===== src/rtl/pattern_det_pkg.sv =====
// Shared types and default sizing for the pattern detector scheduler.
// The top level and the window sub-module both import this package.
package pattern_det_pkg;

    localparam int DEF_NUM_CH = 4;
    localparam int DEF_PAT_W  = 4;
    localparam int DEF_CNT_W  = 8;

    typedef enum logic [1:0] {
        IDLE,
        STREAM,
        REPORT
    } state_t;

endpackage


===== src/rtl/pattern_window.sv =====
// Sliding bit window with fill tracking and a saturating match counter.
// A match needs a fully populated window, so the zeroed window after a clear cannot match.
module pattern_window
    import pattern_det_pkg::*;
#(
    parameter int PAT_W = DEF_PAT_W,
    parameter int CNT_W = DEF_CNT_W
) (
    input  logic             clk,
    input  logic             reset,
    input  logic             clr,
    input  logic             shift_en,
    input  logic             bit_in,
    input  logic [PAT_W-1:0] pattern,
    input  logic             overlap,
    output logic             match,
    output logic [CNT_W-1:0] match_cnt
);

    localparam int SEEN_W = $clog2(PAT_W + 1);

    logic [PAT_W-1:0]  window;
    logic [PAT_W-1:0]  window_shift;
    logic [SEEN_W-1:0] seen_cnt;
    logic [SEEN_W-1:0] seen_next;

    always_comb begin
        window_shift = (window << 1) | PAT_W'(bit_in);
        seen_next    = (seen_cnt == SEEN_W'(PAT_W)) ? seen_cnt : seen_cnt + 1'b1;
        match        = shift_en && (window_shift == pattern) && (seen_next == SEEN_W'(PAT_W));
    end

    // Without overlap the window restarts empty, so the next match needs PAT_W fresh bits.
    always_ff @(posedge clk) begin
        if (reset || clr) begin
            window    <= '0;
            seen_cnt  <= '0;
            match_cnt <= '0;
        end else if (shift_en) begin
            if (match && !overlap) begin
                window   <= '0;
                seen_cnt <= '0;
            end else begin
                window   <= window_shift;
                seen_cnt <= seen_next;
            end
            if (match && (match_cnt != '1)) begin
                match_cnt <= match_cnt + 1'b1;
            end
        end
    end

endmodule


===== src/rtl/pattern_det_sched.sv =====
// Round-robin scheduler granting one serial channel at a time to a pattern window
// and reporting the per-frame match count through a valid/ready result port.
module pattern_det_sched
    import pattern_det_pkg::*;
#(
    parameter int NUM_CH = DEF_NUM_CH,
    parameter int PAT_W  = DEF_PAT_W,
    parameter int CNT_W  = DEF_CNT_W
) (
    input  logic                      clk,
    input  logic                      reset,
    input  logic [PAT_W-1:0]          cfg_pattern,
    input  logic                      cfg_overlap,
    input  logic [NUM_CH-1:0]         req_valid,
    input  logic [NUM_CH-1:0]         req_bit,
    input  logic [NUM_CH-1:0]         req_last,
    output logic [NUM_CH-1:0]         req_ready,
    output logic                      res_valid,
    output logic [$clog2(NUM_CH)-1:0] res_ch,
    output logic [CNT_W-1:0]          res_count,
    input  logic                      res_ready,
    output logic                      busy
);

    localparam int CH_W = $clog2(NUM_CH);

    state_t            state;
    logic [CH_W-1:0]   rr_ptr;
    logic [CH_W-1:0]   grant_ch;
    logic [CH_W-1:0]   pick;
    logic [CH_W-1:0]   cand;
    logic [CH_W-1:0]   next_ptr;
    logic              found;
    logic [PAT_W-1:0]  pat_q;
    logic              ovl_q;
    logic              accept;
    logic              clr;
    logic              match;
    logic [CNT_W-1:0]  match_cnt;
    logic [CNT_W-1:0]  final_cnt;

    // First requester at or after rr_ptr, scanning upward with wrap.
    always_comb begin
        pick  = rr_ptr;
        cand  = '0;
        found = 1'b0;
        for (int i = 0; i < NUM_CH; i++) begin
            cand = CH_W'((int'(rr_ptr) + i) % NUM_CH);
            if (!found && req_valid[cand]) begin
                pick  = cand;
                found = 1'b1;
            end
        end
    end

    always_comb begin
        accept    = (state == STREAM) && req_valid[grant_ch] && req_ready[grant_ch];
        clr       = (state == IDLE) && (|req_valid);
        next_ptr  = (grant_ch == CH_W'(NUM_CH - 1)) ? '0 : grant_ch + 1'b1;
        final_cnt = (match && (match_cnt != '1)) ? match_cnt + 1'b1 : match_cnt;
    end

    pattern_window #(
        .PAT_W (PAT_W),
        .CNT_W (CNT_W)
    ) u_window (
        .clk       (clk),
        .reset     (reset),
        .clr       (clr),
        .shift_en  (accept),
        .bit_in    (req_bit[grant_ch]),
        .pattern   (pat_q),
        .overlap   (ovl_q),
        .match     (match),
        .match_cnt (match_cnt)
    );

    // The result count is captured with the last beat's own match folded in.
    always_ff @(posedge clk) begin
        if (reset) begin
            state     <= IDLE;
            rr_ptr    <= '0;
            grant_ch  <= '0;
            pat_q     <= '0;
            ovl_q     <= 1'b0;
            req_ready <= '0;
            res_valid <= 1'b0;
            res_ch    <= '0;
            res_count <= '0;
            busy      <= 1'b0;
        end else begin
            case (state)
                IDLE: begin
                    if (|req_valid) begin
                        grant_ch  <= pick;
                        pat_q     <= cfg_pattern;
                        ovl_q     <= cfg_overlap;
                        req_ready <= NUM_CH'(1) << pick;
                        busy      <= 1'b1;
                        state     <= STREAM;
                    end
                end
                STREAM: begin
                    if (accept && req_last[grant_ch]) begin
                        req_ready <= '0;
                        res_valid <= 1'b1;
                        res_ch    <= grant_ch;
                        res_count <= final_cnt;
                        state     <= REPORT;
                    end
                end
                REPORT: begin
                    if (res_ready) begin
                        res_valid <= 1'b0;
                        res_count <= '0;
                        busy      <= 1'b0;
                        rr_ptr    <= next_ptr;
                        state     <= IDLE;
                    end
                end
                default: state <= IDLE;
            endcase
        end
    end

endmodule

===== config.mk =====
export PLATFORM = ihp-sg13g2
export DESIGN_NAME = pattern_det_sched
export DESIGN_NICKNAME = d
export VERILOG_FILES = /design/src/rtl/pattern_det_pkg.sv /design/src/rtl/pattern_window.sv /design/src/rtl/pattern_det_sched.sv
export SDC_FILE = /design/constraint.sdc
export NUM_CORES = 1
export LEC_CHECK = 0
export BUFFER_PORTS_ARGS = -buffer_cell sg13g2_buf_2
export CAP_MARGIN = 0
export CELL_PAD_IN_SITES_DETAIL_PLACEMENT = 1
export CELL_PAD_IN_SITES_GLOBAL_PLACEMENT = 2
export CORE_ASPECT_RATIO = 1.2
export CORE_MARGIN = 20
export CORE_UTILIZATION = 41
export DETAILED_ROUTE_END_ITERATION = 16
export PLACE_DENSITY = 0.9
export REMOVE_ABC_BUFFERS = 1
export SLEW_MARGIN = 40
export SYNTH_ARGS = -nofsm -noshare
export SYNTH_HDL_FRONTEND = slang
export SYNTH_SLANG_ARGS = --single-unit
export TNS_END_PERCENT = 5

===== constraint.sdc =====
create_clock -name clk -period 2.8 [get_ports clk]
set_input_delay 0.56 -clock clk [delete_from_list [all_inputs] [get_ports clk]]
set_output_delay 0.56 -clock clk [all_outputs]
set_load 0.02 [all_outputs]

# ---- Word level (Yosys, flattened, before mapping)
# Index checks and enable logic that the tools add are counted.
dict set report word_totals {
  in_bits 20
  register_bits 41
  wordCells 106
  out_inout_bits 16
}
dict set report classes {
  shift 1
  mux 42
  n_reduce_logical 28
  magnitude_cmp 5
  bitwise_logic 1
  addsub 6
  eq_ne 10
}
# op count
set ops {}
lappend ops {{8-bit 2-to-1 mux} 3}
lappend ops {{1-bit binary-select mux with 2-bit select} 8}
lappend ops {{8-bit case mux with 2 select lines} 1}
lappend ops {{2-bit by 3-bit < comparator with 1-bit output, second input constant} 5}
lappend ops {{1-bit 2-to-1 mux} 14}
lappend ops {{2-bit 2-to-1 mux} 7}
lappend ops {{3-bit AND reduction} 4}
lappend ops {{1-bit logical AND} 11}
lappend ops {{3-bit 2-to-1 mux} 3}
lappend ops {{8-bit by 1-bit adder with 8-bit output, second input constant} 1}
lappend ops {{4-bit 2-to-1 mux} 2}
lappend ops {{8-bit inequality test, second input constant} 1}
lappend ops {{4-bit case mux with 2 select lines} 1}
lappend ops {{3-bit equality test, second input constant} 2}
lappend ops {{2-bit case mux with 3 select lines} 1}
lappend ops {{2-bit AND reduction} 3}
lappend ops {{2-bit nonzero test} 3}
lappend ops {{2-bit by 1-bit adder with 2-bit output, second input constant} 2}
lappend ops {{2-bit adder, second input constant} 2}
lappend ops {{2-bit equality test, second input constant} 2}
lappend ops {{4-bit equality test} 1}
lappend ops {{1-bit zero test} 4}
lappend ops {{2-bit by 1-bit inequality test with 1-bit output, second input constant} 2}
lappend ops {{4-bit by 1-bit OR with 4-bit output} 1}
lappend ops {{8 further kinds} 9}

# ---- Logic depth before layout (Yosys ltp)
# Gate-level depths: netlist of the first run.
dict set report logic_depth {
  ltp_word 15
  depth_mapped 9
  depth_no_buf 5
}

# ---- Modules after synthesis
# Synthesis of the first run repeated with hierarchy kept, for this count alone.
dict set report unflattened {
  hier_cells 273
  hier_area_um2 4303.6
}
# mod n_inst seq_area_each_um2 cells_each area_each_um2
set by_module_without_submodules {}
lappend by_module_without_submodules {pattern_det_sched 1 1322.7 181 2841.3}
lappend by_module_without_submodules {pattern_window 1 685.8 92 1462.4}

# ---- Worst setup path before layout of the first run
# OpenSTA, ideal clock, no wires.
dict set report synth_timing {
  kind {input port to flip-flop}
  from {in req_bit[3]}
  to {reg u_window.match_cnt[2]}
  slack_ns 1.300
  arrival_ns 1.378
  cell_stages 6
  setup_ns 0.122
  path_buffers 1
  required_time_ns 2.678
  cell_sequence {mux4_1 xnor2_1 nand3_1 buf_4 nor3_2 mux2_1}
}
dict set report synth_between {
  elab_chain_len 8
}
# element line
set synth_rtl {}
lappend synth_rtl {{from (decl)} pattern_det_sched.sv:15} ;# input logic [NUM_CH-1:0] req_bit,
lappend synth_rtl {{1-bit binary-select mux with 2-bit select} pattern_det_sched.sv:71} ;# .bit_in (req_bit[grant_ch]),
lappend synth_rtl {{1-bit 2-to-1 mux (not written as such)} pattern_det_sched.sv:71}
lappend synth_rtl {{4-bit by 1-bit OR with 4-bit output} pattern_window.sv:28} ;# window_shift = (window << 1) | PAT_W'(bit_in);
lappend synth_rtl {{4-bit equality test} pattern_window.sv:30} ;# match = shift_en && (window_shift == pattern) && (seen_next == SEEN_W'(PAT_W));
lappend synth_rtl {{1-bit logical AND (2 in series)} pattern_window.sv:30}
lappend synth_rtl {{1-bit logical AND} pattern_window.sv:47} ;# if (match && (match_cnt != '1)) begin
lappend synth_rtl {{8-bit 2-to-1 mux} n/a}
lappend synth_rtl {{to (signal assigned)} pattern_window.sv:48} ;# match_cnt <= match_cnt + 1'b1;
lappend synth_rtl {{to (decl)} pattern_window.sv:17} ;# output logic [CNT_W-1:0] match_cnt
# No other way between the ends. The select of a mux whose other input is x is not followed.
# A chain may end at the register's enable or synchronous reset.

# ---- Worst setup path after layout of the first run
dict set report layout_timing {
  from {in req_valid[3]}
  to {reg u_window.match_cnt[4]}
}
dict set report layout_between {
  elab_chain_len 8
  elab_cells_between_ends 11
  classes_between {3 x mux; 8 x reduce/logical}
}
# element line
set layout_rtl {}
lappend layout_rtl {{from (decl)} pattern_det_sched.sv:14} ;# input logic [NUM_CH-1:0] req_valid,
lappend layout_rtl {{1-bit binary-select mux with 2-bit select} pattern_det_sched.sv:57} ;# accept = (state == STREAM) && req_valid[grant_ch] && req_ready[grant_ch];
lappend layout_rtl {{1-bit 2-to-1 mux (not written as such)} pattern_det_sched.sv:57}
lappend layout_rtl {{1-bit logical AND (2 in series)} pattern_det_sched.sv:57}
lappend layout_rtl {{1-bit logical AND (2 in series)} pattern_window.sv:30}
lappend layout_rtl {{1-bit logical AND} pattern_window.sv:47}
lappend layout_rtl {{8-bit 2-to-1 mux} n/a}
# Several ways; a longest one is shown, not always the timed one. The select of a mux whose other input is x is not followed.

==> results.toml, run 1 <==
[run_status]
status = "complete, no violations"

[floorplan]
dieWidth_um = 134
fp.coreArea_um2 = 10300
design.die.area_um2 = 20500
initial_core_util_pct = 42.5
die_h_um = 153
rows = 29
nWellTaps = 0
boundaryPins = 36

[sta]
drv_fanout = 0
slew_violations = 0
slew_headroom_pct = 85.5
setup_viol = 0
clock_skew_ns = 0.00244
hold_violations = 0
fin_crit_ns = 1.89
min_period_over_period_pct = 67.5
fmax_ghz = 0.529
rsz0062_at_grt = "false"
setup_tns_ns = 0
worstMarginPinSlew_ns = 0.363

[global_routing]
grt_pass1_wl_mm = 13.7
track_usage_pct = 5.96
grt.metal2_usage_pct = 15.8
grt_pass1_vias = 2144
grt_max_degree = 9
grt-ovfl-total = 0
use_metal4_pct = 0.0908
antenna_found_initial = 0
grt_use_metal3_pct = 8.77
top_usage_layer = "Metal2"

[setup_path]
critPathMostFrequentCell = "buf_1"
cp_data_arrival_time_ns = 1.99
crit_path_start_kind = "input port"
cpMaxStageDelayCell = "a221oi_1"
rr_worst_depth = 8
cp_max_fo = 8
reg2reg_from = "grant_ch[1]"
cp.required_ns = 2.90
critPathCaptureType = "register"
crit_type = "input port to register"
crit_chain = "buf_2, nand2_1, a221oi_1, buf_1, buf_1, nand4_1, or3_1, a21oi_1"
startpoint = "req_valid[3]"
slowest_delay_ns = 0.32

[place]
place_congestion = 0.534
dp_hpwl_mm = 6.80
postPlaceCellArea_um2 = 4860
port_buffers = 35

[detailed_routing]
routed_wl_mm = 8.42
vias_per_cell = 5.75
drc = 0
drt-initial-drc-count = 92
vias = 2075
avgRoutedWirePerCell_um = 23.3
ant_nets = 0
firstDrtPassIters = 4

[synth]
synthCells = 271
synthTopCellsByArea = "dfrbpq_1, a21oi_1, nand3_1, nand2_1, o21ai_1"
synth_seq_cells = 41
postSynthAreaPerCell_um2 = 16.1
ys_warn_count = 1
yosysSeqAreaShare_pct = 46.0
yosys.area.top_type = "dfrbpq_1"
yosys.area.top_type_share_pct = 46.0
synth_area_um2 = 4360
yosysUniqueCellTypes = 34

[clock_tree]
ctsHoldBuffers = 0
cts_max_level = 3
cts.clk_slew.worst_paths_ns = 0.04
numCtsBuffers = 9
clk_latency_ns = 0.23
root_buffer = "buf_4"
clock_path_buffers = 2
cts_sinks = 41
tritoncts = "done"
cts_resized = 0
postCtsSetupBuffers = 0

[finish]
final_net_count = 376
antenna_cells = 0
fin_area_um2 = 5030
drive_above_1_share_pct = 13.6
area_growth_pct = 15.3

[flow_run]
maxCapViolCount = 0

[pwr]
peakVddDrop_v = 0.00119
p_leak_nw = 303
power_density_nw_per_um2 = 235

[hold_path]
hold_class = "register to register"
holdPathStages = 2
min_from = "res_count[6]"
## path summary, 6_finish.rpt
kind	endpoint	slack, ns
hold / removal	res_count[6]	0.29
setup reg to reg	u_window.match_cnt[4]	0.92
hold reg to reg	res_count[6]	0.29
setup / recovery	u_window.match_cnt[4]	0.91
## synthesized netlist by cell type, drive strengths merged
cell	count
and4	6
nand2b	8
xnor2	2
nor2b	5
or3	4
inv	7
and3	7
or2	2
and2	8
mux4	2
xor2	4
nor4	1
nor3	6
nor2	17
or4	5
nand4	8
buf	18
nand3b	5
nand2	31
dfrbpq	41
o21ai	16
tiehi	1
a21oi	30
nand3	29
a221oi	3
mux2	5
## logic make-up after synthesis
family / share of synthesized area (%)
buffers and inverters: 6.24
AO/OA/AOI/OAI: 10.7
other: 0.166
flip-flops: 46.0
AND/OR/NAND/NOR: 31.0
XOR/XNOR: 2.00
multiplexers: 3.87
## final cells by class
| cell class | count | area, um2 |
|---|---|---|
| repair buffers | 52 | 441 |
| inverters | 7 | 38.1 |
| clock inverters | 7 | 38.1 |
| tie cells | 41 | 298 |
| fillers | 778 | 5230 |
| multi-input cells | 204 | 2070 |
| flip-flops and latches | 41 | 2010 |
| clock buffers | 9 | 131 |
## state kept, by name, indices dropped and copies added (netlist names)
name and cells:
res_count 8, rr_ptr 2, res_valid 1, ovl_q 1
busy 1, res_ch 2, req_ready 4, pat_q 4
u_window.match_cnt 8, u_window.seen_cnt 3, grant_ch 2, state 2
u_window.window 3
## critical path: cells and delay by family
family	cells	cell delay, ns
buf+inv	3	0.46
compound gates	2	0.39
simple gates	3	0.59
## cell usage in the layout (no fill, tap or decap), drive strengths merged, types with 14 or more instances in the layout
| cell type | count |
|---|---|
| tiehi | 41 |
| buf | 61 |
| nand2 | 31 |
| a21oi | 30 |
| nand3 | 29 |
| o21ai | 16 |
| nor2 | 17 |
| inv | 14 |
| dfrbpq | 41 |
## stage by stage
stage	power [mW]	util (%)	setup slack [ns]	hold WS [ns]	instances
floorplan	0.883	-	0.532	0.271	293
global placement	0.923	47.4	0.779	0.282	345
detailed placement	0.926	47.4	0.690	0.284	345
CTS	1.19	49.0	0.917	0.297	361
global route	1.23	49.0	0.775	0.321	361
finish	1.18	49.0	0.911	0.293	361
## power breakdown
part / switching (mW) / internal (mW) / total (mW)
clock: 0.142 / 0.126 / 0.267
combinational: 0.0630 / 0.0366 / 0.0996
sequential: 0.00773 / 0.808 / 0.816
## per-layer routing
layer   routed length (um)  vias up
Metal5                   0        -
Metal1                   -     1130
Metal4                 203        0
Metal2                4790      916
Metal3                3430       29
(Power assumes the default switching activity.)
==> inputs of run 2 (changes only) <==
- CORE_UTILIZATION: 41 -> 38
- PLACE_DENSITY: 0.9 -> 0.84
- clock period: 2.8 -> 1.8 ns (I/O delays scaled with it)
==> results.toml, run 2 (synthesis gave the netlist of run 1 again) <==
[floorplan]
initial_core_util_pct = 39.5
nWellTaps = 0
design.die.area_um2 = 21700
fp.coreArea_um2 = 11000
boundaryPins = 36
rows = 30
die_h_um = 157
dieWidth_um = 138

[global_routing]
antenna_found_initial = 0
grt.metal2_usage_pct = 15.1
grt-ovfl-total = 0
grt_use_metal3_pct = 8.58
track_usage_pct = 5.69
grt_pass1_wl_mm = 13.8
use_metal4_pct = 0
grt_pass1_vias = 2272
grt_max_degree = 9
top_usage_layer = "Metal2"

[sta]
worstMarginPinSlew_ns = 0.382
fmax_ghz = 0.651
rsz0062_at_grt = "false"
whs_ns = 0.296
setup_viol = 0
drv_fanout = 0
slew_violations = 0
setup_ws_ns = 0.264
slew_headroom_pct = 84.8
fin_crit_ns = 1.54
clock_skew_ns = 0.00681
min_period_over_period_pct = 85.3
hold_violations = 0

[clock_tree]
root_buffer = "buf_4"
clk_latency_ns = 0.23
clock_path_buffers = 2
postCtsSetupBuffers = 0
cts_resized = 0
tritoncts = "done"
cts.clk_slew.worst_paths_ns = 0.04
cts_max_level = 3
numCtsBuffers = 9
ctsHoldBuffers = 0
cts_sinks = 41

[finish]
area_growth_pct = 16.3
fin_area_um2 = 5070
reg_top3 = "res_count (8), u_window.match_cnt (8)"
instances_no_fill = 366
mostFrequentLayoutCells = "dfrbpq_1, tiehi, buf_2"
antenna_cells = 0
drive_above_1_share_pct = 13.7
final_net_count = 381

[place]
dp_cells = 350
postPlaceCellArea_um2 = 4900
post-place-ws_ns = 0.167
port_buffers = 35
place_congestion = 0.525
dp_hpwl_mm = 6.74

[setup_path]
cp-endpoint = "u_window.match_cnt[4]"
rr_worst_depth = 7
reg2reg_from = "grant_ch[1]"
cp_max_fo = 8
cp_data_arrival_time_ns = 1.64
rr_endpoint = "u_window.match_cnt[4]"
cp.required_ns = 1.90
crit_type = "register to register"
critPathCaptureType = "register"
startpoint = "grant_ch[1]"
crit_path_start_kind = "register"
regToRegSetupSlack_ns = 0.26

[detailed_routing]
routed_wl_mm = 8.51
drc = 0
firstDrtPassIters = 4
vias_per_cell = 5.73
avgRoutedWirePerCell_um = 23.3
drt-initial-drc-count = 110
ant_nets = 0
vias = 2098

[hold_path]
hold_class = "register to register"

[pwr]
p_switching_mw = 0.342
clock_power_share_pct = 23.1
p_int_mw = 1.51
netSwitchingFraction_pct = 18.5
pwr-share-comb_pct = 8.4
totalPowerFinal_mw = 1.85
seqPwrFrac_pct = 68.5
p_leak_nw = 356
power_density_nw_per_um2 = 365
peakVddDrop_v = 0.00630

[flow_run]
maxCapViolCount = 0

[run_status]
status = "complete, no violations"
run 2: worst min path at each step:
| stage | from | cells after the start | end | slack, ns |
|---|---|---|---|---|
| 6_report | res_count[6] | 2 | res_count[6] | 0.30 |
| 5_1_grt | cfg_overlap | 3 | ovl_q | 0.28 |
| 4_1_cts | cfg_pattern[0] | 3 | pat_q[0] | 0.29 |
| 3_5_place_dp | res_count[3] | 2 | res_count[3] | 0.29 |
| 3_3_place_gp | res_count[3] | 2 | res_count[3] | 0.28 |
| 2_1_floorplan | ovl_q | 2 | ovl_q | 0.27 |
run 2: metrics by stage:
stage	TNS [ns]	util (%)
after global placement	0	44.4
after floorplan	-2.68	-
final	0	45.9
after CTS	0	45.9
after global routing	0	45.9
after detailed placement	0	44.4
run 2: worst max-delay path, cell delays in order, from the launching register on:
cell and delay (ns):
dfrbpq_1 0.26, buf_1 0.17, nand3_1 0.10, nand3b_1 0.13, buf_1 0.17, nand4_1 0.31
or3_1 0.21, a21oi_1 0.07
run 2: cell type report:
cell class | count | area (um2)
clock buffers | 9 | 131
multi-input cells | 204 | 2070
clock inverters | 7 | 38.1
flip-flops and latches | 41 | 2010
tie cells | 41 | 298
fillers | 813 | 5980
repair buffers | 57 | 484
inverters | 7 | 38.1
run 2: power groups by stage:
stage / clock network [mW] / registers (mW) / logic, mW
3_5_place_dp: 0 / 1.29 / 0.156
5_1_grt: 0.484 / 1.27 / 0.176
2_1_floorplan: 0 / 1.29 / 0.0855
6_report: 0.429 / 1.27 / 0.156
3_3_place_gp: 0 / 1.29 / 0.153
4_1_cts: 0.447 / 1.27 / 0.156
run 2: layer usage:
layer   routed length (um)  vias to the layer above
Metal1                   -                     1141
Metal2                4840                      950
Metal3                3630                        7
Metal4                  38                        0
Metal5                   0                        -
==> inputs of run 3 (changes only) <==
--- a/config.mk
+++ b/config.mk
@@ -15,3 +15,3 @@
 export DETAILED_ROUTE_END_ITERATION = 16
-export PLACE_DENSITY = 0.84
+export PLACE_DENSITY_LB_ADDON = 0.05
 export REMOVE_ABC_BUFFERS = 1
==> constraint.sdc (replaced) <==
create_clock -name clk -period 1.8 [get_ports clk]
set_input_delay 0.18 -clock clk [delete_from_list [all_inputs] [get_ports clk]]
set_output_delay 0.18 -clock clk [all_outputs]
set_load 0.02 [all_outputs]
==> results.toml, run 3 (synthesis gave the netlist of run 1 again) <==
[finish]
mostFrequentLayoutCells = "dfrbpq_1, tiehi, buf_2"
antenna_cells = 0
fin_area_um2 = 5090
drive_above_1_share_pct = 14.4
reg_top3 = "res_count (8), u_window.match_cnt (8)"
area_growth_pct = 16.7
final_net_count = 382

[sta]
slew_headroom_pct = 80.0
fmax_ghz = 0.649
fin_crit_ns = 1.54
min_period_over_period_pct = 85.6
setup_viol = 0
rsz0062_at_grt = "false"
slew_violations = 0
hold_violations = 0
worstMarginPinSlew_ns = 0.502
clock_skew_ns = 0.00408
whs_ns = 0.119
drv_fanout = 0

[setup_path]
cpMaxStageDelayCell = "nand3_1"
cp.required_ns = 1.90
crit_family = "simple AND/OR/NAND/NOR gates"
critPathCaptureType = "register"
path_buf_inv = 1
slowest_delay_ns = 0.35
crit_path_start_kind = "register"
crit_chain = "mux4_1, xnor2_1, nand3_1, buf_2, or3_1, a21oi_1"
cp_data_arrival_time_ns = 1.64
cp_max_fo = 8
crit_type = "register to register"

[global_routing]
grt_use_metal3_pct = 8.32
grt_pass1_wl_mm = 14.2
top_usage_layer = "Metal2"
use_metal4_pct = 0
track_usage_pct = 5.85
grt-ovfl-total = 0
antenna_found_initial = 0
grt.metal2_usage_pct = 16.2
grt_max_degree = 9
grt_pass1_vias = 2219

[flow_run]
maxCapViolCount = 0

[place]
postPlaceCellArea_um2 = 4920
dp_hpwl_mm = 7.08
port_buffers = 35
place_congestion = 0.533

[clock_tree]
tritoncts = "done"
clk_latency_ns = 0.23
clock_path_buffers = 2
numCtsBuffers = 9
postCtsSetupBuffers = 0
ctsHoldBuffers = 0
cts_max_level = 3
cts.clk_slew.worst_paths_ns = 0.05
cts_resized = 0
root_buffer = "buf_4"
cts_sinks = 41

[pwr]
p_int_mw = 1.51
pwr-share-comb_pct = 8.7
clock_power_share_pct = 22.7
p_leak_nw = 356
power_density_nw_per_um2 = 364
p_switching_mw = 0.338
peakVddDrop_v = 0.00275
seqPwrFrac_pct = 68.6
netSwitchingFraction_pct = 18.3

[floorplan]
die_h_um = 157
initial_core_util_pct = 39.5
design.die.area_um2 = 21700
boundaryPins = 36
fp.coreArea_um2 = 11000
nWellTaps = 0
dieWidth_um = 138
rows = 30

[detailed_routing]
drc = 0
vias_per_cell = 5.72
drt-initial-drc-count = 64
vias = 2100
routed_wl_mm = 8.82
ant_nets = 0
avgRoutedWirePerCell_um = 24.0
firstDrtPassIters = 4

[hold_path]
hold_class = "input port to register"

[run_status]
status = "complete, no violations"
run 3: changes by cell type in the layout (fill, tap and decap cells not counted):
cell and delta:
buf_4 +1, buf_1 -2, buf_2 +2
run 3: per-stage QoR:
step | setup WS (ns) | std cells | power [mW] | utilization (%) | TNS (ns)
after global placement | 0.300 | 351 | 1.44 | 44.5 | 0
after global routing | 0.0951 | 367 | 1.92 | 46.1 | 0
after floorplan | -0.181 | 293 | 1.37 | - | -1.12
final | 0.259 | 367 | 1.85 | 46.1 | 0
after CTS | 0.250 | 367 | 1.87 | 46.1 | 0
after detailed placement | 0.259 | 351 | 1.45 | 44.5 | 0
run 3: final timing paths:
check | from | to | slack, ns | depth (start not counted)
worst min-delay path | cfg_pattern[2] | pat_q[2] | 0.12 | 3
worst max register to register | grant_ch[0] | u_window.match_cnt[4] | 0.26 | 6
worst min register to register | res_count[3] | res_count[3] | 0.30 | 2
worst max-delay path | grant_ch[0] | u_window.match_cnt[4] | 0.26 | 6
run 3: power groups by stage:
stage | clock network, mW | registers (mW) | logic, mW
finish | 0.420 | 1.27 | 0.161
global placement | 0 | 1.29 | 0.159
floorplan | 0 | 1.29 | 0.0855
global route | 0.476 | 1.27 | 0.179
CTS | 0.440 | 1.27 | 0.162
detailed placement | 0 | 1.29 | 0.161
run 3: final cells by class:
| cell class | instances | area (um2) |
|---|---|---|
| Inverter | 7 | 38.1 |
| Clock inverter | 7 | 38.1 |
| Timing Repair Buffer | 58 | 503 |
| Fill cell | 802 | 5960 |
| Tie cell | 41 | 298 |
| Sequential cell | 41 | 2010 |
| Multi-Input combinational cell | 204 | 2070 |
| Clock buffer | 9 | 131 |
run 3: per-layer routing:
layer / vias up / wire [um]
Metal1: 1136 / -
Metal3: 20 / 3590
Metal5: - / 0
Metal4: 0 / 97
Metal2: 944 / 5130
run 3: worst register-to-register path, stage by stage, from the launching register on:
cell and delay [ns]:
dfrbpq_1 0.24, mux4_1 0.27, xnor2_1 0.12, nand3_1 0.35, buf_2 0.21, or3_1 0.15
a21oi_1 0.08
